===== src/rtl/video_pkg.sv =====
// Shared video definitions: chroma selector encoding, default widths and a
// round-half-up average reused by the chroma subsampler and future scalers.
package video_pkg;

    localparam int DEFAULT_PIXEL_WIDTH  = 8;
    localparam int DEFAULT_BYPASS_WIDTH = 8;
    localparam int AVG_MAX_WIDTH        = 16;

    typedef enum logic {C_CB = 1'b0, C_CR = 1'b1} chroma_sel_t;

    // Callers zero-extend narrower components; the extra sum bit prevents overflow.
    function automatic logic [AVG_MAX_WIDTH-1:0] avg_round_up(
        input logic [AVG_MAX_WIDTH-1:0] a,
        input logic [AVG_MAX_WIDTH-1:0] b
    );
        logic [AVG_MAX_WIDTH:0] sum;
        sum = {1'b0, a} + {1'b0, b} + {{AVG_MAX_WIDTH{1'b0}}, 1'b1};
        return sum[AVG_MAX_WIDTH:1];
    endfunction

endpackage


===== src/rtl/video_sync_delay.sv =====
// Fixed-depth shift register for sync and sideband signals that travel
// alongside the video datapath.
module video_sync_delay #(
    parameter int DEPTH = 2,
    parameter int WIDTH = 1
) (
    input  logic             clk,
    input  logic             rst_n,
    input  logic [WIDTH-1:0] d,
    output logic [WIDTH-1:0] q
);

    logic [WIDTH-1:0] pipe [DEPTH];

    always_ff @(posedge clk or negedge rst_n) begin
        if (!rst_n) begin
            for (int i = 0; i < DEPTH; i++) begin
                pipe[i] <= '0;
            end
        end else begin
            pipe[0] <= d;
            for (int i = 1; i < DEPTH; i++) begin
                pipe[i] <= pipe[i-1];
            end
        end
    end

    assign q = pipe[DEPTH-1];

endmodule


===== src/rtl/ycbcr444_to_422.sv =====
// YCbCr 4:4:4 to 4:2:2 chroma subsampler: pairs adjacent pixels of each active
// run, emits Cb on the even pixel and Cr on the odd one, two-cycle latency.
module ycbcr444_to_422
    import video_pkg::*;
#(
    parameter int PIXEL_WIDTH  = DEFAULT_PIXEL_WIDTH,
    parameter int BYPASS_WIDTH = DEFAULT_BYPASS_WIDTH,
    parameter bit AVERAGE      = 1'b1
) (
    input  logic                    clk,
    input  logic                    rst_n,
    input  logic [PIXEL_WIDTH-1:0]  y_i,
    input  logic [PIXEL_WIDTH-1:0]  cb_i,
    input  logic [PIXEL_WIDTH-1:0]  cr_i,
    input  logic                    de_i,
    input  logic                    hs_i,
    input  logic                    vs_i,
    input  logic [BYPASS_WIDTH-1:0] bypass_i,
    output logic [PIXEL_WIDTH-1:0]  y_o,
    output logic [PIXEL_WIDTH-1:0]  c_o,
    output logic                    c_sel_o,
    output logic                    de_o,
    output logic                    hs_o,
    output logic                    vs_o,
    output logic [BYPASS_WIDTH-1:0] bypass_o
);

    logic                   phase;
    logic [PIXEL_WIDTH-1:0] s1_y;
    logic [PIXEL_WIDTH-1:0] s1_cb;
    logic [PIXEL_WIDTH-1:0] s1_cr;
    logic                   s1_de;
    logic                   s1_phase;
    logic [PIXEL_WIDTH-1:0] cr_hold;
    logic [PIXEL_WIDTH-1:0] cb_pair;
    logic [PIXEL_WIDTH-1:0] cr_pair;

    always_comb begin
        cb_pair = s1_cb;
        cr_pair = s1_cr;
        if (AVERAGE) begin
            cb_pair = PIXEL_WIDTH'(avg_round_up(AVG_MAX_WIDTH'(s1_cb), AVG_MAX_WIDTH'(cb_i)));
            cr_pair = PIXEL_WIDTH'(avg_round_up(AVG_MAX_WIDTH'(s1_cr), AVG_MAX_WIDTH'(cr_i)));
        end
    end

    // An even pixel in s1 is paired with whatever is at the input only if de_i is high;
    // the Cr half of the pair is parked in cr_hold for the following odd pixel.
    always_ff @(posedge clk or negedge rst_n) begin
        if (!rst_n) begin
            phase    <= 1'b0;
            s1_y     <= '0;
            s1_cb    <= '0;
            s1_cr    <= '0;
            s1_de    <= 1'b0;
            s1_phase <= 1'b0;
            cr_hold  <= '0;
            y_o      <= '0;
            c_o      <= '0;
            c_sel_o  <= C_CB;
            de_o     <= 1'b0;
        end else begin
            phase    <= de_i ? ~phase : 1'b0;
            s1_y     <= y_i;
            s1_cb    <= cb_i;
            s1_cr    <= cr_i;
            s1_de    <= de_i;
            s1_phase <= de_i & phase;
            de_o     <= s1_de;
            if (!s1_de) begin
                y_o     <= '0;
                c_o     <= '0;
                c_sel_o <= C_CB;
            end else if (s1_phase) begin
                y_o     <= s1_y;
                c_o     <= cr_hold;
                c_sel_o <= C_CR;
            end else if (de_i) begin
                y_o     <= s1_y;
                c_o     <= cb_pair;
                c_sel_o <= C_CB;
                cr_hold <= cr_pair;
            end else begin
                y_o     <= s1_y;
                c_o     <= s1_cb;
                c_sel_o <= C_CB;
            end
        end
    end

    logic [BYPASS_WIDTH+1:0] sync_q;

    video_sync_delay #(
        .DEPTH(2),
        .WIDTH(BYPASS_WIDTH + 2)
    ) u_sync_delay (
        .clk  (clk),
        .rst_n(rst_n),
        .d    ({hs_i, vs_i, bypass_i}),
        .q    (sync_q)
    );

    assign {hs_o, vs_o, bypass_o} = sync_q;

endmodule


===== config.mk =====
export PLATFORM = asap7
export DESIGN_NAME = ycbcr444_to_422
export DESIGN_NICKNAME = d
export VERILOG_FILES = /design/src/rtl/video_pkg.sv /design/src/rtl/video_sync_delay.sv /design/src/rtl/ycbcr444_to_422.sv
export SDC_FILE = /design/constraint.sdc
export NUM_CORES = 1
export LEC_CHECK = 0
export ABC_AREA = 1
export BUFFER_PORTS_ARGS = -buffer_cell BUFx2_ASAP7_75t_R
export CAP_MARGIN = 20
export CORE_ASPECT_RATIO = 0.7
export CORE_MARGIN = 1
export CORE_UTILIZATION = 55
export CORNER = TC
export DETAILED_ROUTE_END_ITERATION = 10
export PLACE_DENSITY = 0.77
export SETUP_SLACK_MARGIN = 5.0
export SYNTH_ARGS = -nofsm -noshare
export SYNTH_HDL_FRONTEND = slang
export SYNTH_SLANG_ARGS = --single-unit

===== constraint.sdc =====
# times in ps, capacitances in fF
create_clock -name clk -period 350 [get_ports clk]
set_input_delay 17.5 -clock clk [delete_from_list [all_inputs] [get_ports clk]]
set_output_delay 17.5 -clock clk [all_outputs]
set_load 3 [all_outputs]

===== asap7_excerpts/config.mk =====
# From asap7/config.mk (excerpt)
# A value set with ?= is a default, which the design's own settings replace.
export DONT_USE_CELLS          = *x1p*_ASAP7* *xp*_ASAP7*
export DONT_USE_CELLS          += SDF* ICG*
export MIN_ROUTING_LAYER       ?= M2
export MIN_CLK_ROUTING_LAYER   ?= M4
export MAX_ROUTING_LAYER       ?= M7

===== asap7_excerpts/tech.lef =====
# From asap7/lef/asap7_tech_1x_201209.lef (excerpt)
LAYER M1
  TYPE ROUTING ;
  DIRECTION VERTICAL ;
  PITCH 0.036 ;
  WIDTH 0.018 ;
END M1
LAYER M2
  TYPE ROUTING ;
  DIRECTION HORIZONTAL ;
  WIDTH 0.018 ;
  PITCH 0.045 0.036 ;
END M2
LAYER M3
  TYPE ROUTING ;
  DIRECTION VERTICAL ;
  PITCH 0.036 ;
  WIDTH 0.018 ;
END M3
LAYER M4
  TYPE ROUTING ;
  DIRECTION HORIZONTAL ;
  PITCH 0.048 ;
  WIDTH 0.024 ;
END M4
LAYER M5
  TYPE ROUTING ;
  DIRECTION VERTICAL ;
  PITCH 0.048 ;
  WIDTH 0.024 ;
END M5
LAYER M6
  TYPE ROUTING ;
  DIRECTION HORIZONTAL ;
  PITCH 0.064 ;
  WIDTH 0.032 ;
END M6
LAYER M7
  TYPE ROUTING ;
  DIRECTION VERTICAL ;
  PITCH 0.064 ;
  WIDTH 0.032 ;
  TYPE ROUTING ;
  DIRECTION VERTICAL ;
END M7
# From asap7/lef/asap7sc7p5t_28_R_1x_220121a.lef (excerpt)
SITE asap7sc7p5t
  CLASS CORE ;
  SIZE 0.054 BY 0.270 ;
END asap7sc7p5t

===== asap7_excerpts/setRC.tcl =====
# From asap7/setRC.tcl (excerpt)
# Resistance in kohm and capacitance in fF, per um of wire. Final timing uses extracted values instead.
set_layer_rc -layer M2 -resistance 4.62311E-02 -capacitance 1.84542E-01
set_layer_rc -layer M3 -resistance 3.63251E-02 -capacitance 1.53955E-01
set_layer_rc -layer M4 -resistance 2.03083E-02 -capacitance 1.89434E-01
set_layer_rc -layer M5 -resistance 1.93005E-02 -capacitance 1.71593E-01
set_layer_rc -layer M6 -resistance 1.18619E-02 -capacitance 1.76146E-01
set_layer_rc -layer M7 -resistance 1.25311E-02 -capacitance 1.47030E-01
set_wire_rc -signal -resistance 3.23151E-02 -capacitance 1.73323E-01
set_wire_rc -clock -resistance 5.13971E-02 -capacitance 1.44549E-01

===== asap7_excerpts/cells.lib =====
/* Excerpt of the cell library that the flow read, with its values unchanged. It holds, for a
   selection of cell families, the type with the most total area after synthesis of run 1. Some
   cells of the worst setup path after layout of run 1 are included. Delay tables are given for some
   arcs of that path. Of an arc's conditions, only those that set its delay on the path are kept.
   The other tables are samples, cut to their first index points. All files have the units and
   conditions of the first. Other cells, attributes and tables are omitted. */
/* asap7/lib/NLDM/asap7sc7p5t_INVBUF_RVT_TT_nldm_220122.lib.gz */
library (asap7sc7p5t_INVBUF_RVT_TT_nldm_211120) {
  delay_model : table_lookup;
  capacitive_load_unit (1,ff);
  leakage_power_unit : "1pW";
  time_unit : "1ps";
  voltage_unit : "1V";
  input_threshold_pct_fall : 50;
  input_threshold_pct_rise : 50;
  nom_temperature : 25;
  nom_voltage : 0.7;
  output_threshold_pct_fall : 50;
  output_threshold_pct_rise : 50;
  slew_lower_threshold_pct_fall : 10;
  slew_lower_threshold_pct_rise : 10;
  slew_upper_threshold_pct_fall : 90;
  slew_upper_threshold_pct_rise : 90;
  operating_conditions (PVT_0P7V_25C) {
    process : 1;
    temperature : 25;
    voltage : 0.7;
  }
  lu_table_template (delay_template_7x7_x1) {
    variable_1 : input_net_transition;
    variable_2 : total_output_net_capacitance;
  }
  cell (INVx1_ASAP7_75t_R) {
    area : 0.04374;
    leakage_power () {
      value : 51.1588;
    }
    pin (Y) {
      direction : output;
      function : "!A";
      timing () {
        related_pin : "A";
        timing_sense : negative_unate;
        timing_type : combinational;
        cell_fall (delay_template_7x7_x1) {
          index_1 ("5, 10, 20, 40, 80, 160, 320");
          index_2 ("0.72, 1.44, 2.88, 5.76, 11.52, 23.04, 46.08");
          values ( \
            "6.00518, 8.39622, 13.0781, 22.4237, 41.1426, 78.379, 153.031", \
            "7.71302, 10.1596, 14.8368, 24.1492, 42.761, 80.0613, 154.617", \
            "10.1061, 13.3743, 18.4017, 27.697, 46.399, 83.5346, 158.105", \
            "13.269, 17.8226, 24.5832, 35.049, 53.655, 90.7296, 165.181", \
            "17.3575, 23.7179, 33.1966, 47.1425, 68.0362, 105.158, 179.514", \
            "22.5185, 31.2389, 44.3655, 63.7283, 92.1292, 134.491, 208.906", \
            "28.6074, 40.4989, 58.5851, 85.3283, 124.678, 182.428, 267.697" \
          );
        }
      }
    }
    pin (A) {
      direction : input;
      capacitance : 0.619928;
    }
  }
}
/* asap7/lib/NLDM/asap7sc7p5t_OA_RVT_TT_nldm_211120.lib.gz */
library (asap7sc7p5t_OA_RVT_TT_nldm_211120) {
  lu_table_template (delay_template_7x7_x1) {
    variable_1 : input_net_transition;
    variable_2 : total_output_net_capacitance;
  }
  cell (OAI21x1_ASAP7_75t_R) {
    area : 0.11664;
    leakage_power () {
      value : 140.085;
    }
    pin (Y) {
      direction : output;
      function : "(!A1 * !A2) + (!B)";
      timing () {
        related_pin : "B";
        timing_sense : negative_unate;
        timing_type : combinational;
        when : "(!A1 * A2)";
        cell_rise (delay_template_7x7_x1) {
          index_1 ("5, 10, 20, 40, 80, 160, 320");
          index_2 ("0.72, 1.44, 2.88, 5.76, 11.52, 23.04, 46.08");
          values ( \
            "5.88369, 7.38164, 10.3578, 16.1743, 27.6714, 50.6539, 96.2304", \
            "7.60253, 9.22537, 12.1412, 17.976, 29.5605, 52.441, 97.9558", \
            "10.0604, 12.2765, 15.8883, 21.7398, 33.3176, 56.1454, 101.611", \
            "13.3827, 16.5399, 21.5145, 29.0774, 40.9278, 63.4128, 109.339", \
            "17.9001, 22.2885, 29.1687, 39.7426, 55.1024, 79.0053, 123.973", \
            "23.9921, 30.0369, 39.4875, 54.3169, 75.889, 107.361, 154.853", \
            "32.6278, 40.5544, 53.4187, 73.6242, 103.975, 147.918, 211.22" \
          );
        }
      }
    }
    pin (A1) {
      direction : input;
      capacitance : 1.1124;
    }
    pin (A2) {
      direction : input;
      capacitance : 0.952497;
    }
    pin (B) {
      direction : input;
      capacitance : 1.25069;
    }
  }
}
/* asap7/lib/NLDM/asap7sc7p5t_SEQ_RVT_TT_nldm_220123.lib */
library (asap7sc7p5t_SEQ_RVT_TT_nldm_220123) {
  power_lut_template (passive_power_template_7x1) {
    variable_1 : input_transition_time;
  }
  cell (DFFASRHQNx1_ASAP7_75t_R) {
    area : 0.37908;
    leakage_power () {
      value : 288.555;
    }
    pin (QN) {
      direction : output;
      function : "IQN";
    }
    pin (CLK) {
      direction : input;
      capacitance : 0.462899;
      internal_power () {
        when : "(!D * !RESETN * !SETN * !QN)";
        rise_power (passive_power_template_7x1) {
          index_1 ("5, 10");
          values ( \
            "0.267014, 0.264108" \
          );
        }
      }
    }
    pin (D) {
      direction : input;
      capacitance : 0.561679;
    }
    pin (RESETN) {
      direction : input;
      capacitance : 0.73979;
    }
    pin (SETN) {
      direction : input;
      capacitance : 1.07945;
    }
    ff (IQN,IQNN) {
      clear : "!SETN";
      clocked_on : "CLK";
      next_state : "!D";
      preset : "!RESETN";
    }
  }
}
/* asap7/lib/NLDM/asap7sc7p5t_SIMPLE_RVT_TT_nldm_211120.lib.gz */
library (asap7sc7p5t_SIMPLE_RVT_TT_nldm_211120) {
  cell (NAND2x1_ASAP7_75t_R) {
    area : 0.08748;
    leakage_power () {
      value : 91.2355;
    }
    pin (Y) {
      direction : output;
      function : "(!A) + (!B)";
    }
    pin (A) {
      direction : input;
      capacitance : 0.990183;
    }
    pin (B) {
      direction : input;
      capacitance : 0.990331;
    }
  }
  cell (NOR2x1_ASAP7_75t_R) {
    area : 0.08748;
    leakage_power () {
      value : 82.0628;
    }
    pin (Y) {
      direction : output;
      function : "(!A * !B)";
    }
    pin (A) {
      direction : input;
      capacitance : 1.00136;
    }
    pin (B) {
      direction : input;
      capacitance : 1.01718;
    }
  }
}

* The excerpt's cells in the synthesized netlist of run 1 *
instances and area
  library cell      number  area of all instances (µm²)
  DFFASRHQNx1       73      27.673
  INVx1             74      3.237
  NOR2x1            32      2.799
  NAND2x1           25      2.187
  OAI21x1           16      1.866
  other types (25)  94      10.541
  total             314     48.304

* Worst setup path after layout of run 1, arc by arc *
Extracted parasitics: loads include the wires, and delays are computed at the effective capacitance, not at the whole load.

launch
  kind = register to register
  clock arrival at the launching flip-flop = 63.1 ps

arc by arc
  library cell  timing arc  edge in and out  input wire delay (ps)  input transition (ps)  fanout  load capacitance (fF)  arc delay (ps)
  DFFASRHQNx1   CLK -> QN   rise -> fall     0.0                    25.5                   2       2.36                   70.5
  INVx2         A -> Y      fall -> rise     0.2                    35.0                   1       2.16                   16.3
  NOR2x2        B -> Y      rise -> fall     0.2                    18.8                   2       2.94                   14.6
  FAx1          CI -> CON   fall -> rise     0.3                    16.5                   1       0.66                   21.6
  INVx1         A -> Y      rise -> fall     0.0                    41.8                   2       2.49                   23.0
  NOR3x1        B -> Y      fall -> rise     0.3                    26.8                   2       2.72                   24.9
  NOR2x1        B -> Y      rise -> fall     0.2                    33.4                   1       1.58                   18.5
  XNOR2x1       B -> Y      fall -> fall     0.1                    19.3                   1       0.66                   22.3
  AO21x1        A1 -> Y     fall -> fall     0.1                    12.2                   1       1.46                   24.9
  OAI21x1       B -> Y      fall -> rise     0.1                    15.2                   1       0.67                   8.7

end of the path
  data arrival time = 309.8 ps
  required time = 395.3 ps
  setup slack = 85.5 ps

==> results.cfg, run 1 <==
[worst_setup_path]
r2r.worst_path.cells = 9
reg2reg_setup_slack_ps = 86
cp_data_required_time_ps = 395
critPathCaptureType = flip-flop
critPathBufInv = 2
worst_path_dominant_cell_family = flip-flops
slowest_stage = DFFASRHQNx1
r2r-start = s1_cb[0]
start_kind = flip-flop
crit_type = reg2reg
r2r_end = c_o[3]
crit_fanout = 2
critPathMaxStageDelay_ps = 71
arrival_ps = 310
crit_chain = INVx2, NOR2x2, FAx1, INVx1, NOR3x1, NOR2x1, XNOR2x1, AO21x1, OAI21x1

[layout]
drive_gt1_share_pct = 41.30
layoutNonFillerInstCount = 625
fin_nets = 603
finalInstanceArea_um2 = 67.61
diodes = 0
syn_to_final_growth_pct = 39.96

[floorplanning]
io_pins = 65
die_h_um = 9.841
die-width_um = 13.20
die_area_um2 = 129.9
start_util_pct = 57.44
core_um2 = 84.10
fp-row-count = 28

[synthesis]
syn_inst = 314
synth_top_cell_by_area = DFFASRHQNx1
synth_seq_cells = 73
synth_top_cells_by_area = DFFASRHQNx1 57%, INVx1 6.7%, NOR2x1 5.8%
synth_warnings = 1
synth_top_area_share_pct = 57.29
synthDistinctLibCells = 30
yosysSeqAreaShare_pct = 57.29
syn_avg_cell_area_um2 = 0.1538
syn_area_um2 = 48.30

[sta]
rsz0062_at_grt = no
clock_skew_ps = 4.563
relSlewSlack_pct = 68.17
fmax_mhz = 3781
setup_viol = 0
tns_ps = 0
fin_ws_ps = 85.53
finalCritPeriodShare_pct = 75.56
hold_viol_final = 0
fin_crit_ps = 264.5
worstMarginPinSlew_ps = 101.8
final-max-slew-violation-count = 0

[place]
post_dp_cell_area_um2 = 57.24
gp_congestion = 0.5669
pre_cts_ws_ps = 82.17
hpwlAfterDp_um = 573.9
dp_cells = 498
io_buffer_count = 64

[clocking]
clkTransAtPathRegs_ps = 27
clk_latency_ps = 64
ctsRootBufferMaster = BUFx4
postCtsSetupRepairBufs = 0
numCtsBuffers = 9
clk_path_buf_depth = 2
htree_num_levels = 3
cts_tree = done
numClockSinks = 73

[flow_run]
maxCapViolations = 0

[drt]
routed_via_density = 5.357
wl_um = 853
ant_nets = 0
wl_m4_um = 71
drtIter0Drc = 52
m2Wirelength_um = 292
vias = 3348
wl_m3_um = 448
drt-pass1-iter-count = 4
drc = 0
wire_per_inst_um = 1.365

[worst_hold_path]
holdCritPathClass = in2reg
hold_end = u_sync_delay.pipe[19]
min_path_cells = 4
holdCritStartpoint = hs_i

[power]
ir_drop_uv = 4141
p_clk_share_pct = 31.5
p_leak_uw = 0.04079
power_frac_seq_pct = 43.6
power.switching_uw = 181.5
powerDensity_nw_per_um2 = 7542
total_power_uw = 509.9
intPower_uw = 328.3
combinationalPowerShare_pct = 24.9
p_sw_share_pct = 35.60

[global_routing]
grt.total_usage_pct = 8.474
gr-usage-m2_pct = 17.36
grt_max_degree = 55
grt_pass1_wl_um = 1396
grt.busiest_layer = M3
gr-usage-m3_pct = 17.80
grt_pass1_vias = 3255
gr-total-overflow = 0
use_m4_pct = 3.055

[status]
status = completed
[layer usage]
metal  share of wire, %  up-vias
M7                    0        -
M6                    0        0
M5                  4.7        0
M4                  8.3       48
M3                   53      162
M2                   34     1808
M1                    -     1330
[what timing repair did]
item	in CTS	in global routing
resized for setup	0	0
endpoints found under the hold margin	60	7
hold buffers	104	7
[synth_stat cells, drive strengths merged]
cell and number:
BUF 11, OAI21 16, DFFASRHQN 73, AO21 15, INV 85, OA21 5, NOR2 37, MAJ 1
AND3 1, TIEHI 1, XOR2 8, OAI22 5, AOI22 1, AO32 1, XNOR2 7, NAND2 29
OA211 1, FA 2, OR2 2, OR3 2, AOI21 7, AND2 2, NOR3 2
[worst max path at each step]
stage                  start  endpoint  cells past startpoint
global placement    s1_cb[0]    c_o[3]                      9
floorplan           s1_cb[0]    c_o[3]                      9
CTS                 s1_cb[0]    c_o[3]                      9
finish              s1_cb[0]    c_o[3]                      9
global route        s1_cb[0]    c_o[3]                      9
detailed placement  s1_cb[0]    c_o[3]                      9
[cell families after synthesis]
logic type               after synthesis  share of synthesized area (%)
AND/OR/NAND/NOR                       75                          14.97
buffers and inverters                 96                          9.780
XOR/XNOR                              15                          5.131
AO/OA/AOI/OAI                         51                          11.62
other                                  1                        0.09055
adder cells (fa/ha/maj)                3                          1.117
flip-flops                            73                          57.29
[cell type report]
class / instances / area [um^2]
fillers: 410 / 16.49
tie cells: 73 / 3.193
clock buffers: 9 / 0.9185
repair buffers: 178 / 13.08
flip-flops and latches: 73 / 27.67
well taps: 56 / 1.633
inverters: 85 / 3.893
multi-input cells: 144 / 15.86
clock inverters: 7 / 1.356
[layout by cell type, fill, tap and decap left out, drive strengths merged]
cell       instances
BUF              187
INV               89
DFFASRHQN         73
TIEHI             73
NOR2              37
NAND2             29
OAI21             16
AO21              15
XOR2               8
AOI21              7
XNOR2              7
OAI22              5
OA21               5
CKINVDC            3
NOR3               2
OR3                2
OR2                2
AND2               2
FA                 2
AOI22              1
AND3               1
MAJ                1
AO32               1
OA211              1
[power by group through the flow]
stage	registers (uW)	clock network (uW)	logic, uW
2_1_floorplan	226	0	79.6
3_3_place_gp	228	0	104
3_5_place_dp	228	0	105
4_1_cts	222	162	125
5_1_grt	223	169	134
6_report	222	161	127
[sequential cells by signal, summed over array words and instances, names as in the netlist, 8 cells and up]
| register | count |
|---|---|
| u_sync_delay.pipe | 10 |
| u_sync_delay.q | 10 |
| c_o | 8 |
| cr_hold | 8 |
| s1_cb | 8 |
| s1_cr | 8 |
| s1_y | 8 |
| y_o | 8 |
[metrics by stage]
stage	util (%)	hold slack [ps]
finish	80.39	1.874
global route	80.39	0.1398
CTS	79.79	-7.433
detailed placement	68.07	22.97
global placement	68.07	22.86
floorplan	-	-3.663
[worst reg2reg max path, stage by stage (launching register included)]
cell	delay, ps
DFFASRHQNx1	71
INVx2	16
NOR2x2	15
FAx1	22
INVx1	23
NOR3x1	25
NOR2x1	19
XNOR2x1	22
AO21x1	25
OAI21x1	9
(Power assumes the default switching activity.)
==> inputs of run 2 (changes only) <==
Clock period 350 ps to 260 ps, I/O delays scaled along.
==> results.cfg, run 2 (synthesized netlist as in run 1, its figures left out) <==
[power]
p_leak_uw = 0.04321
total_power_uw = 699.2
ir_drop_uv = 5191
powerDensity_nw_per_um2 = 9999

[place]
gp_congestion = 0.5801
hpwlAfterDp_um = 575.1
dp_cells = 500
post_dp_cell_area_um2 = 57.42
io_buffer_count = 64

[worst_hold_path]
holdCritPathClass = in2async

[sta]
final-max-slew-violation-count = 0
whs_ps = -1.383
hold_viol_final = 6
fmax_mhz = 3933
rsz0062_at_grt = yes
finalCritPeriodShare_pct = 97.79
tns_ps = 0
relSlewSlack_pct = 68.03
setup_viol = 0
fin_crit_ps = 254.2
clock_skew_ps = 4.482
worstMarginPinSlew_ps = 102.3

[worst_setup_path]
cp_data_required_time_ps = 306
critPathCaptureType = flip-flop
crit_type = reg2reg
r2r.worst_path.cells = 9
start_kind = flip-flop
crit_fanout = 2
arrival_ps = 300

[status]
status = finished, violations left
violations = negative hold slack

[drt]
drtIter0Drc = 41
wire_per_inst_um = 1.413
routed_via_density = 5.409
wl_m4_um = 76
ant_nets = 0
vias = 3532
wl_um = 923
drc = 0
drt-pass1-iter-count = 4
wl_m3_um = 486
m2Wirelength_um = 313

[layout]
nFillCells = 362
layoutNonFillerInstCount = 653
final_common_cell = BUFx2
seqCellArea_um2 = 27.67
final_core_util_pct = 83.15
drive_gt1_share_pct = 44.72
multiInputGateArea_um2 = 15.98
syn_to_final_growth_pct = 44.76
mostFrequentLayoutCells = 195 x BUFx2, 73 x DFFASRHQNx1, 73 x TIEHIx1, 72 x INVx1, 32 x NOR2x1
fin_nets = 631
finalInstanceArea_um2 = 69.93
diodes = 0

[global_routing]
gr-total-overflow = 0
grt.total_usage_pct = 8.909
grt_pass1_vias = 3318
grt_pass1_wl_um = 1470
grt_max_degree = 55

[floorplanning]
fp-row-count = 28
die-width_um = 13.20
core_um2 = 84.10
die_h_um = 9.841
start_util_pct = 57.44
io_pins = 65
die_area_um2 = 129.9

[clocking]
clkTransAtPathRegs_ps = 27
numClockSinks = 73
clk_path_buf_depth = 2
ctsRootBufferMaster = BUFx4
cts_tree = done
htree_num_levels = 3
clk_latency_ps = 64
numCtsBuffers = 9

[flow_run]
maxCapViolations = 0
-- run 2: cell count changes in the layout (fill, tap and decap cells not counted), sizes merged --
cell / before / now
BUF: 187 / 215
-- run 2: per-stage QoR --
step	hold slack, ps	setup WS [ps]
after floorplan	-8.163	7.652
after global placement	18.38	2.100
after detailed placement	18.47	-2.361
after CTS	-19.75	4.464
after global routing	0.2608	-5.584
final	-1.383	5.756
-- run 2: power breakdown --
part	switching, uW	internal (uW)
combinational	95.3	85.9
sequential	16.4	283
clock	138	80.0
total	250	449
-- run 2: repair_timing --
| item | in CTS | in global routing |
|---|---|---|
| endpoints found under the setup margin | 2 | 7 |
| pin swaps | 1 | 13 |
| setup buffers | 2 | 4 |
| resized for setup | 0 | 4 |
| hold endpoints to repair | 61 | 17 |
| hold buffers | 104 | 27 |
-- run 2: cell type report --
type,instances,area share (%)
clock buffers,9,1.314
clock inverters,7,1.960
inverters,85,5.609
multi-input cells,144,22.85
flip-flops and latches,73,39.57
well taps,56,2.335
tie cells,73,4.566
repair buffers,206,21.79
-- run 2: layer usage --
metal	track usage (%)	share of wire (%)
M2	19.08	34
M4	2.662	8.2
M5	3.700	4.9
M6	0	0
M3	18.35	53
M7	0	0
-- run 2: critical path, stage by stage (launching register included) --
cell,delay [ps]
DFFASRHQNx1,68
INVx2,16
NOR2x2,13
FAx1,22
INVx1,21
NOR3x1,23
NOR2x1,18
XNOR2x1,22
AO21x1,24
OAI21x1,8
-- run 2: worst paths after layout --
| check | end | slack, ps | startpoint |
|---|---|---|---|
| max reg2reg | c_o[3] | 6 | s1_cb[0] |
| min reg2reg | y_o[7] | 44 | s1_y[7] |
| max in group asynchronous | s1_cb[5] | 219 | rst_n |
| min in group clk | s1_cr[6] | 4 | cr_i[6] |
| max | c_o[3] | 6 | s1_cb[0] |
| min | c_o[3] | -1 | rst_n |
==> inputs of run 3 (changes only) <==
Clock period 260 ps to 250 ps, I/O delays scaled along.
==> results.cfg, run 3 (synthesized netlist as in run 1, its figures left out) <==
[status]
status = finished, violations left
violations = negative setup slack

[sta]
finalCritPeriodShare_pct = 101.2
fin_crit_ps = 252.9
final-max-slew-violation-count = 0
fin_ws_ps = -2.893
tns_ps = -2.893
setup_viol = 1
hold_viol_final = 0
relSlewSlack_pct = 69.20
fmax_mhz = 3954
clock_skew_ps = 4.299
whs_ps = 0.3211
worstMarginPinSlew_ps = 98.57
rsz0062_at_grt = yes

[clocking]
cts_tree = done
ctsRootBufferMaster = BUFx4
clk_latency_ps = 63
numClockSinks = 73
clk_path_buf_depth = 2
numCtsBuffers = 9
clkTransAtPathRegs_ps = 22
htree_num_levels = 3

[floorplanning]
core_um2 = 84.10
start_util_pct = 57.44
fp-row-count = 28
die-width_um = 13.20
die_area_um2 = 129.9
io_pins = 65
die_h_um = 9.841

[power]
powerDensity_nw_per_um2 = 10720
ir_drop_uv = 5583
power_frac_seq_pct = 41.3
power.switching_uw = 239.7
p_clk_share_pct = 32.9
combinationalPowerShare_pct = 25.9
p_leak_uw = 0.04470
intPower_uw = 514.7
p_sw_share_pct = 31.77

[drt]
drtIter0Drc = 43
wl_m3_um = 509
ant_nets = 0
wl_um = 963
drt-pass1-iter-count = 2
vias = 3593
wl_m4_um = 96
m2Wirelength_um = 312
wire_per_inst_um = 1.459
drc = 0
routed_via_density = 5.444

[layout]
diodes = 0
multiInputGateArea_um2 = 16.10
nFillCells = 346
seqCellArea_um2 = 27.67
drive_gt1_share_pct = 45.53
final_common_cell = BUFx2
final_core_util_pct = 83.69
layoutNonFillerInstCount = 660
mostFrequentLayoutCells = 190 x BUFx2, 73 x INVx1, 73 x DFFASRHQNx1, 73 x TIEHIx1, 30 x NOR2x1
syn_to_final_growth_pct = 45.70
fin_nets = 638

[flow_run]
maxCapViolations = 0

[global_routing]
grt_pass1_vias = 3398
grt.total_usage_pct = 8.988
grt_pass1_wl_um = 1492
grt_max_degree = 53
gr-total-overflow = 0

[place]
io_buffer_count = 64
hpwlAfterDp_um = 564.7
dp_cells = 505
pre_cts_ws_ps = -9.610
gp_congestion = 0.5723

[worst_setup_path]
crit_fanout = 2
arrival_ps = 296
cp_data_required_time_ps = 293
critPathCaptureType = flip-flop
crit_type = reg2reg
start_kind = flip-flop

[worst_hold_path]
holdCritPathClass = in2async
-- run 3: final cells by class --
cell class / count / area share [%]
clock buffer: 13 / 2.341
clock inverter: 3 / 0.3522
inverter: 85 / 5.552
multi-input combinational: 144 / 22.87
sequential: 73 / 39.32
tap: 56 / 2.320
tie: 73 / 4.537
timing repair buffer: 213 / 22.71
-- run 3: path summary, 6_finish.rpt --
check                                      start                     to  slack [ps]  cells past startpoint
max reg2reg                             s1_cb[0]                 c_o[3]          -3                      9
min in group clk                     bypass_i[0]  u_sync_delay.pipe[10]           1                      4
min reg2reg                u_sync_delay.pipe[10]      u_sync_delay.q[0]          43                      1
max                                     s1_cb[0]                 c_o[3]          -3                      9
max in group asynchronous                  rst_n             cr_hold[7]         207                      4
min                                        rst_n               s1_cr[1]         0.3                      4
-- run 3: power groups by stage --
stage / clock network (uW) / registers, uW / logic (uW)
after floorplan: 0 / 317 / 111
after global placement: 0 / 318 / 149
after detailed placement: 0 / 319 / 151
after CTS: 249 / 311 / 181
after global routing: 258 / 313 / 205
final: 248 / 311 / 195
-- run 3: worst max-delay path, cell delays in order (launching register included) --
cell	delay, ps
DFFASRHQNx1	67
INVx2	15
NOR2x2	13
FAx1	21
INVx1	20
NOR3x1	23
NOR2x1	18
XNOR2x1	22
AO21x1	25
OAI21x1	8
-- run 3: stage by stage --
stage / total power (uW) / area [um^2]
2_1_floorplan: 428.0 / 51.45
3_3_place_gp: 467.4 / 57.91
3_5_place_dp: 469.9 / 57.91
4_1_cts: 741.0 / 67.96
5_1_grt: 774.9 / 70.38
6_report: 754.4 / 70.38
-- run 3: timing repair --
action | CTS | global route
hold buffers | 107 | 19
hold endpoints to repair | 63 | 16
setup buffers | 4 | 9
pin swaps | 4 | 18
resized for setup | 0 | 5
setup endpoints to repair | 4 | 10
-- run 3: routing by layer --
layer / GRT usage (%) / vias up / part of all wire, %
M5: 3.250 / 0 / 4.6
M7: 0 / - / 0
M1: - / 1398 / -
M6: 0 / 0 / 0
M2: 18.16 / 1918 / 32
M3: 19.04 / 229 / 53
M4: 3.600 / 48 / 10
